$ cat src/rtl/countdown_timer_8bit_pkg.sv
// Shared definitions for the countdown timer: state encoding and default width.
package timer_pkg;

    localparam int unsigned TIMER_WIDTH = 8;

    typedef enum logic [1:0] {
        ST_IDLE = 2'd0,
        ST_RUN  = 2'd1,
        ST_DONE = 2'd2
    } timer_state_t;

endpackage

$ cat src/rtl/countdown_timer_8bit_if.sv
// Control/status bundle between the countdown timer and its user.
interface countdown_timer_8bit_if
    import timer_pkg::*;
#(
    parameter int unsigned WIDTH = TIMER_WIDTH
);
    logic             Load;
    logic [WIDTH-1:0] Data;
    logic             Enable;
    logic             Reload;
    logic [WIDTH-1:0] Q;
    logic             Busy;
    logic             Done;
    logic             Expired;

    modport master (
        output Load, Data, Enable, Reload,
        input  Q, Busy, Done, Expired
    );

    modport slave (
        input  Load, Data, Enable, Reload,
        output Q, Busy, Done, Expired
    );
endinterface

$ cat src/rtl/countdown_timer_8bit_tff.sv
// T flip-flop with synchronous clear and parallel load; clear beats load beats toggle.
module t_flip_flop (
    input  logic Clock,
    input  logic Clear,
    input  logic Load,
    input  logic D,
    input  logic T,
    output logic Q
);
    logic r_q;

    always_ff @(posedge Clock) begin
        if (Clear)
            r_q <= 1'b0;
        else if (Load)
            r_q <= D;
        else if (T)
            r_q <= ~r_q;
    end

    assign Q = r_q;
endmodule

$ cat src/rtl/countdown_timer_8bit.sv
// Loadable down counter built from T flip-flops, with expiry pulse and optional auto-reload.
module countdown_timer_8bit
    import timer_pkg::*;
#(
    parameter int unsigned WIDTH = TIMER_WIDTH
)(
    input  logic                    Clock,
    input  logic                    Clear,
    countdown_timer_8bit_if.slave   bus
);
    timer_state_t     r_state;
    logic [WIDTH-1:0] r_reload;
    logic             r_busy;
    logic             r_done;
    logic             r_expired;

    logic [WIDTH-1:0] w_q;
    logic [WIDTH-1:0] w_t;
    logic [WIDTH-1:0] w_d;
    logic             w_count_en;
    logic             w_tc;
    logic             w_reload_now;
    logic             w_ld;

    // Load has priority, so it masks counting on the same edge.
    assign w_count_en   = (r_state == ST_RUN) && bus.Enable && !bus.Load;
    assign w_tc         = (w_q == WIDTH'(1));
    assign w_reload_now = w_count_en && w_tc && bus.Reload;
    assign w_ld         = bus.Load || w_reload_now;
    assign w_d          = bus.Load ? bus.Data : r_reload;

    // Bit i toggles when counting and every lower bit is zero (borrow ripple).
    always_comb begin
        w_t    = '0;
        w_t[0] = w_count_en;
        for (int unsigned i = 1; i < WIDTH; i++)
            w_t[i] = w_t[i-1] && !w_q[i-1];
    end

    for (genvar g = 0; g < WIDTH; g++) begin : g_bit
        t_flip_flop u_tff (
            .Clock (Clock),
            .Clear (Clear),
            .Load  (w_ld),
            .D     (w_d[g]),
            .T     (w_t[g]),
            .Q     (w_q[g])
        );
    end

    always_ff @(posedge Clock) begin
        if (Clear) begin
            r_state   <= ST_IDLE;
            r_reload  <= '0;
            r_busy    <= 1'b0;
            r_done    <= 1'b0;
            r_expired <= 1'b0;
        end else if (bus.Load) begin
            r_reload  <= bus.Data;
            r_done    <= 1'b0;
            r_expired <= 1'b0;
            if (bus.Data != '0) begin
                r_state <= ST_RUN;
                r_busy  <= 1'b1;
            end else begin
                r_state <= ST_IDLE;
                r_busy  <= 1'b0;
            end
        end else begin
            r_done <= 1'b0;
            case (r_state)
                ST_RUN: begin
                    if (bus.Enable && w_tc) begin
                        r_done <= 1'b1;
                        if (!bus.Reload) begin
                            r_state   <= ST_DONE;
                            r_busy    <= 1'b0;
                            r_expired <= 1'b1;
                        end
                    end
                end
                ST_DONE: r_expired <= 1'b1;
                default: ;
            endcase
        end
    end

    assign bus.Q       = w_q;
    assign bus.Busy    = r_busy;
    assign bus.Done    = r_done;
    assign bus.Expired = r_expired;
endmodule

$ cat src/flat_wrapper.sv
// flat-port wrapper written by rule: the top's interface ports become plain ports
module countdown_timer_8bit_flat import timer_pkg::*;
#(
    parameter int unsigned WIDTH = TIMER_WIDTH
)
  (Clock, Clear, bus_Load, bus_Data, bus_Enable, bus_Reload, bus_Q, bus_Busy, bus_Done, bus_Expired);
  countdown_timer_8bit_if #(.WIDTH(WIDTH)) bus_i ();
  input  logic Clock;
  input  logic Clear;
  input wire logic [$bits(bus_i.Load)-1:0] bus_Load;
  input wire logic [$bits(bus_i.Data)-1:0] bus_Data;
  input wire logic [$bits(bus_i.Enable)-1:0] bus_Enable;
  input wire logic [$bits(bus_i.Reload)-1:0] bus_Reload;
  output wire logic [$bits(bus_i.Q)-1:0] bus_Q;
  output wire logic [$bits(bus_i.Busy)-1:0] bus_Busy;
  output wire logic [$bits(bus_i.Done)-1:0] bus_Done;
  output wire logic [$bits(bus_i.Expired)-1:0] bus_Expired;
  assign bus_i.Load = bus_Load;
  assign bus_i.Data = bus_Data;
  assign bus_i.Enable = bus_Enable;
  assign bus_i.Reload = bus_Reload;
  assign bus_Q = bus_i.Q;
  assign bus_Busy = bus_i.Busy;
  assign bus_Done = bus_i.Done;
  assign bus_Expired = bus_i.Expired;
  countdown_timer_8bit #(.WIDTH(WIDTH)) u_core (.Clock(Clock), .Clear(Clear), .bus(bus_i));
endmodule
$ cat config.mk
export PLATFORM = asap7
export DESIGN_NAME = countdown_timer_8bit_flat
export DESIGN_NICKNAME = d
export VERILOG_FILES = /design/src/rtl/countdown_timer_8bit_pkg.sv /design/src/rtl/countdown_timer_8bit_if.sv /design/src/rtl/countdown_timer_8bit_tff.sv /design/src/rtl/countdown_timer_8bit.sv /design/src/flat_wrapper.sv
export SDC_FILE = /design/constraint.sdc
export NUM_CORES = 1
export LEC_CHECK = 0
export CAP_MARGIN = 0
export CORE_ASPECT_RATIO = 1.75
export CORE_MARGIN = 2
export CORE_UTILIZATION = 32
export CORNER = BC
export DETAILED_ROUTE_END_ITERATION = 16
export DONT_BUFFER_PORTS = 1
export GPL_TIMING_DRIVEN = 0
export PLACE_DENSITY_LB_ADDON = 0.2
export SLEW_MARGIN = 20
export SYNTH_ARGS = -nofsm -noshare
export SYNTH_HDL_FRONTEND = slang
export SYNTH_HIERARCHICAL = 1
export SYNTH_MINIMUM_KEEP_SIZE = 0
export SYNTH_SLANG_ARGS = --single-unit
export TNS_END_PERCENT = 20
$ cat constraint.sdc
# times in ps, capacitances in fF
create_clock -name Clock -period 280 [get_ports Clock]
set_input_delay 56 -clock Clock [delete_from_list [all_inputs] [get_ports Clock]]
set_output_delay 56 -clock Clock [all_outputs]
set_load 2 [all_outputs]
==> results.json, run 1 <==
{
  "wl_m4_um": 39,
  "cp_data_arrival_time_ps": 265,
  "maxSlewViolCount": 0,
  "grt_max_degree": 20,
  "peakVddDrop_mv": 3.73,
  "cts_resized": 0,
  "crit_slowest_cell": "AO21x1",
  "grt_overflow_total": 0,
  "first_global_vias": 954,
  "antenna_cells": 0,
  "cts.clk_slew.worst_paths_ps": 26,
  "post-route-drc-count": 0,
  "worst_pin_slew_ps": 95.2,
  "hold_path.class": "input port to register",
  "final_nets": 143,
  "startpoint_type": "register",
  "synth-seq-cells": 20,
  "path_buf_inv": 1,
  "path_cells": "INVx1 -> OR2x2 -> OR5x1 -> NOR2x1 -> AO21x1 -> OR2x2 -> OAI22x1",
  "die_w_um": 9.26,
  "setup-violations-final": 0,
  "path_max_fanout": 16,
  "final_common_cell": "INVx1",
  "post_drt_wl_per_cell_um": 1.48,
  "syn-num-nets": 138,
  "antenna_left": 0,
  "required_ps": 315,
  "setup_ws_ps": 49.9,
  "skew_ps": 2.54,
  "seq_area_frac_synth_pct": 37.7,
  "final_cell_mix": "INVx1 (21), DFFHQNx1 (20), OR2x2 (13)",
  "n_fill_cell": 236,
  "clk_latency_ps": 35,
  "fin_area_sq_um": 17.7,
  "placedInstanceArea_sq_um": 17.4,
  "grt.total_usage_pct": 3.11,
  "ios": 24,
  "hold_ws_ps": 13.0,
  "cts_tree": "built",
  "critPathMostFrequentCell": "OR2x2",
  "power_density_nw_per_um2": 12300,
  "endpoint_kind": "register",
  "cts.sinks": 20,
  "drive_gt1_share_pct": 24.0,
  "max-clock-path-buffers": 2,
  "worstSetupPathType": "register to register",
  "numCtsBuffers": 3,
  "syn_to_final_growth_pct": 14.6,
  "rsz0062_at_grt": "no",
  "clock.fmax_mhz": 4350,
  "vias": 976,
  "power_uw": 219,
  "synth_area_sq_um": 15.5,
  "wl_m3_um": 135,
  "drt_iter0_markers": 27,
  "dp_hpwl_um": 237,
  "drt-total-wl_um": 289,
  "status": "completed",
  "drtPass1Iterations": 2,
  "rows": 33,
  "fin_tns_setup_ps": 0,
  "cts_hold_buffers": 0,
  "max_stage_delay_ps": 50,
  "fp.dieArea_sq_um": 122,
  "avgSynthCellArea_sq_um": 0.124,
  "start_util_pct": 33.5,
  "gp_congestion": 0.506,
  "io_buffers": 0,
  "ctsHtreeMaxLevel": 1,
  "core_area_sq_um": 46.2,
  "ys_types": 17,
  "netlist_instances": 125,
  "cap_viol_max_count": 0,
  "fin_crit_ps": 230,
  "maxSlewHeadroom_pct": 70.3,
  "fin_crit_sh_pct": 82.2,
  "root_buffer": "BUFx2",
  "viasPerCell": 5.01,
  "pre_cts_ws_ps": 44.2,
  "ys_warn_count": 41,
  "crit_family": "simple AND/OR/NAND/NOR gates",
  "postCtsSetupBuffers": 0,
  "grt_pass1_wl_um": 480,
  "cellLeakagePower_nw": 10.6,
  "finalHoldViolations": 0,
  "dieHeight_um": 13.2,
  "wl_m2_um": 95
}
worst reg2reg max path, delay by kind of cell, from the launching register on:
family	cells	stage delay, ps
buffers and inverters	1	18
AOI/OAI and AO/OA	2	58
and+or+nand+nor	4	107
DFF	1	46
cell usage after synthesis:
cell type	count	area share [%]
AND2x2	8	4.5
AO21x1	8	4.5
AOI21x1	2	1.5
NOR2x1	11	6.2
AO32x1	1	0.75
INVx1	21	5.9
OAI22x1	8	7.5
OR3x1	5	2.8
OR2x2	13	7.3
OR3x2	2	1.3
OR4x1	1	0.66
XOR2x1	8	9.0
BUFx2	2	0.94
NAND2x1	10	5.6
DFFHQNx1	20	38
OA21x2	2	1.3
OR5x1	3	2.3
where the power goes:
| group | internal [mW] | switching, mW | total (mW) |
|---|---|---|---|
| Combinational | 0.0196 | 0.0227 | 0.0423 |
| Clock | 0.0232 | 0.0352 | 0.0583 |
| Sequential | 0.114 | 0.00429 | 0.118 |
| Total | 0.157 | 0.0621 | 0.219 |
kinds of logic (layout without fill, tap and decap cells):
logic type                count (synthesis)  after routing  share of synthesized area (%)
AOI/OAI and AO/OA                        21             21                           15.6
DFF                                      20             20                           37.7
and+or+nand+nor                          53             53                           30.8
xor gates and xnor gates                  8              8                           9.04
buffers and inverters                    23             27                           6.87
through the flow:
stage	utilization, %	std cells
after CTS	38.4	195
after detailed placement	37.7	191
after global placement	37.7	191
final	38.4	195
after floorplan	-	125
after global routing	38.4	195
path summary, 6_finish.rpt:
check | start | endpoint | slack [ps] | cells after the start
hold reg to reg | u_core/r_state[1] | u_core/r_state[1] | 41 | 1
setup / recovery | u_core/g_bit[5].u_tff/Q | u_core/g_bit[2].u_tff/Q | 50 | 7
setup reg to reg | u_core/g_bit[5].u_tff/Q | u_core/g_bit[2].u_tff/Q | 50 | 7
hold / removal | Clear | u_core/g_bit[2].u_tff/Q | 13 | 1
area by class of cell:
type                            count  area [sq um]  area share [%]
Multi-Input combinational cell     82          8.59            48.4
Sequential cell                    20          5.83            32.9
Tap cell                           66          1.92            10.8
Inverter                           21         0.919            5.18
Clock buffer                        4         0.335            1.89
Buffer                              2         0.146           0.822
flip-flops by register name, summed over array words and instances (netlist names):
signal and cells:
u_core/bus.Done 1, u_core/bus.Expired 1, u_core/r_state 2, u_core/r_reload 8, u_core/g_bit.u_tff/Q 8
per-layer routing:
metal  part of all wire (%)  global-route usage [%]
M2                       33                    5.65
M3                       47                    5.75
M4                       13                    2.29
M5                      6.2                    1.68
M6                        0                       0
M7                        0                       0
Note: power is estimated with default switching activity, not from simulation.
==> inputs of run 2 (changes only) <==
--- a/config.mk
+++ b/config.mk
@@ -5,6 +5,7 @@
 export SDC_FILE = /design/constraint.sdc
 export NUM_CORES = 1
 export LEC_CHECK = 0
+export ABC_AREA = 1
 export CAP_MARGIN = 0
 export CORE_ASPECT_RATIO = 1.75
 export CORE_MARGIN = 2
==> constraint.sdc (replaced) <==
# times in ps, capacitances in fF
create_clock -name Clock -period 220 [get_ports Clock]
set_input_delay 44 -clock Clock [delete_from_list [all_inputs] [get_ports Clock]]
set_output_delay 44 -clock Clock [all_outputs]
set_load 2 [all_outputs]
==> results.json, run 2 <==
{
  "status": "completed",
  "ys_dominant_reg_cell": "DFFHQNx1",
  "whs_endpoint": "u_core/r_state[0]",
  "io_buffers": 0,
  "core_area_sq_um": 52.1,
  "async_flop_share_pct": 0,
  "post-route-drc-count": 0,
  "syn_to_final_growth_pct": 12.8,
  "fin_crit_ps": 197,
  "drt_iter0_markers": 0,
  "worst_pin_slew_ps": 46.2,
  "rows": 35,
  "placedInstanceArea_sq_um": 19.6,
  "max-clock-path-buffers": 2,
  "final_common_cell": "INVx1",
  "yosys-top-cells-area": "DFFHQNx1 (33%), INVx1 (8.9%), XOR2x1 (8.0%)",
  "dieHeight_um": 13.8,
  "syn-num-nets": 157,
  "grt_max_degree": 12,
  "path_depth": 10,
  "ys_types": 22,
  "first_global_vias": 1037,
  "synthTopCellsByCount": "INVx1 (36), DFFHQNx1 (20), NOR2x1 (14)",
  "ys_warn_count": 41,
  "cap_viol_max_count": 0,
  "path_buf_inv": 3,
  "p_int_uw": 192,
  "worstSetupStartpoint": "u_core/g_bit[4].u_tff/Q",
  "antenna_cells": 0,
  "endpoint_kind": "register",
  "regToRegStartpoint": "u_core/g_bit[4].u_tff/Q",
  "hold_path.class": "input port to register",
  "startpoint_type": "register",
  "cp_data_arrival_time_ps": 224,
  "finalHoldViolations": 0,
  "power_density_nw_per_um2": 14200,
  "synth_top_cell_by_area": "DFFHQNx1",
  "fin_area_sq_um": 19.9,
  "cellLeakagePower_nw": 11.1,
  "dp_hpwl_um": 269,
  "numCtsBuffers": 3,
  "cts.clk_slew.worst_paths_ps": 25,
  "fin_tns_setup_ps": 0,
  "reg2reg_depth": 10,
  "p_clk_share_pct": 21.5,
  "sw_frac_of_total_pct": 31.7,
  "worstSetupPathType": "register to register",
  "crit_family": "buffers and inverters",
  "synth-seq-cells": 20,
  "drive_gt1_share_pct": 22.4,
  "yosysMostFrequentCell": "INVx1",
  "gp_congestion": 0.504,
  "drtPass1Iterations": 1,
  "reg2reg_slack_ps": 23,
  "cts_tree": "built",
  "max_stage_delay_ps": 45,
  "viasPerCell": 4.76,
  "final_nets": 162,
  "grt.total_usage_pct": 2.94,
  "path_max_fanout": 8,
  "ctsHtreeMaxLevel": 1,
  "clock.fmax_mhz": 5060,
  "netlist_instances": 144,
  "ios": 24,
  "wl_m3_um": 146,
  "root_buffer": "BUFx2",
  "cts_hold_buffers": 0,
  "wl_m4_um": 37,
  "grt_overflow_total": 0,
  "seq_area_frac_synth_pct": 33.1,
  "yosys.area.top_type_share_pct": 33.1,
  "clk_latency_ps": 34,
  "postCtsSetupBuffers": 0,
  "holdPathStages": 1,
  "pwr-share-seq_pct": 53.4,
  "path_cells": "INVx1 -> BUFx6f -> NOR2x2 -> NAND2x2 -> NOR2x2 -> NAND2x1 -> OAI21x1 -> INVx1 -> OAI21x1 -> AOI21x1",
  "pwr-share-comb_pct": 25.1,
  "avgSynthCellArea_sq_um": 0.122,
  "crit_slowest_cell": "DFFHQNx1",
  "min-delay-start": "Clear",
  "synth_area_sq_um": 17.6,
  "required_ps": 246,
  "maxSlewViolCount": 0,
  "maxSlewHeadroom_pct": 85.6,
  "rsz0062_at_grt": "no",
  "skew_ps": 3.31,
  "fp.dieArea_sq_um": 133,
  "grt_pass1_wl_um": 491,
  "switchingPower_uw": 89.3,
  "r2r-end": "u_core/g_bit[1].u_tff/Q",
  "antenna_left": 0,
  "n_fill_cell": 291,
  "final_cell_mix": "INVx1 (36), DFFHQNx1 (20), NOR2x1 (14)",
  "die_w_um": 9.61,
  "fin_crit_sh_pct": 89.8,
  "setup-violations-final": 0,
  "cts.sinks": 20,
  "cts_resized": 0,
  "start_util_pct": 33.8,
  "wl_m2_um": 95,
  "drt-total-wl_um": 302,
  "post_drt_wl_per_cell_um": 1.39,
  "peakVddDrop_mv": 3.70,
  "vias": 1033
}
[run 2: cell count changes after synthesis, sizes merged, moves of 3 or more]
cell / before / now
OR3: 7 / 0
AND2: 8 / 12
OAI21: 0 / 11
OR2: 13 / 0
AND3: 0 / 3
NAND2: 10 / 4
OAI22: 8 / 0
OR5: 3 / 0
AOI21: 2 / 11
INV: 21 / 37
NOR2: 11 / 17
NOR3: 0 / 3
[run 2: cell type report]
class                      count  area (sq um)  area share (%)
sequential                    20          5.83            29.4
buffer                         4         0.583            2.94
tap                           70          2.04            10.3
clock buffer                   3         0.219            1.10
inverter                      37          1.63            8.22
multi-input combinational     83          9.55            48.1
[run 2: power by group through the flow]
stage	Combinational, mW	Clock, mW	Sequential, mW
5_1_grt	0.0751	0.0637	0.151
4_1_cts	0.0720	0.0607	0.151
3_5_place_dp	0.0717	0	0.156
3_3_place_gp	0.0713	0	0.156
6_report	0.0708	0.0605	0.150
2_1_floorplan	0.0664	0	0.155
[run 2: worst max path at each step]
stage / slack, ps / end
floorplan: 34 / u_core/g_bit[0].u_tff/Q
global placement: 20 / u_core/g_bit[7].u_tff/Q
detailed placement: 19 / u_core/g_bit[6].u_tff/Q
CTS: 21 / u_core/g_bit[1].u_tff/Q
global route: 10 / u_core/g_bit[6].u_tff/Q
finish: 23 / u_core/g_bit[1].u_tff/Q
[run 2: stage by stage]
step | utilization, % | total power [mW] | cells | hold WS [ps] | setup WS, ps
2_1_floorplan | - | 0.222 | 144 | 38.7 | 33.7
3_3_place_gp | 37.7 | 0.227 | 214 | 40.1 | 20.3
3_5_place_dp | 37.7 | 0.228 | 214 | 41.2 | 19.3
4_1_cts | 38.2 | 0.283 | 217 | 2.18 | 21.2
5_1_grt | 38.2 | 0.290 | 217 | 1.65 | 9.95
6_report | 38.2 | 0.282 | 217 | 2.02 | 22.5
[run 2: cells by family after synthesis]
logic type / share of synthesized area [%]
buffers and inverters: 12.6
XOR/XNOR: 7.95
AND/OR/NAND/NOR: 26.6
AO/OA/AOI/OAI: 19.7
flip-flops: 33.1
[run 2: worst register-to-register path, delay by kind of cell, from the launching register on]
kind | cells | stage delay, ps
buffers and inverters | 3 | 57
flip-flops | 1 | 45
AO/OA/AOI/OAI | 3 | 41
AND/OR/NAND/NOR | 4 | 46
[run 2: layer usage]
layer	share of wire, %	global-route usage [%]
M2	31	4.99
M3	48	5.79
M4	12	2.00
M5	7.3	1.67
M6	0	0
M7	0	0
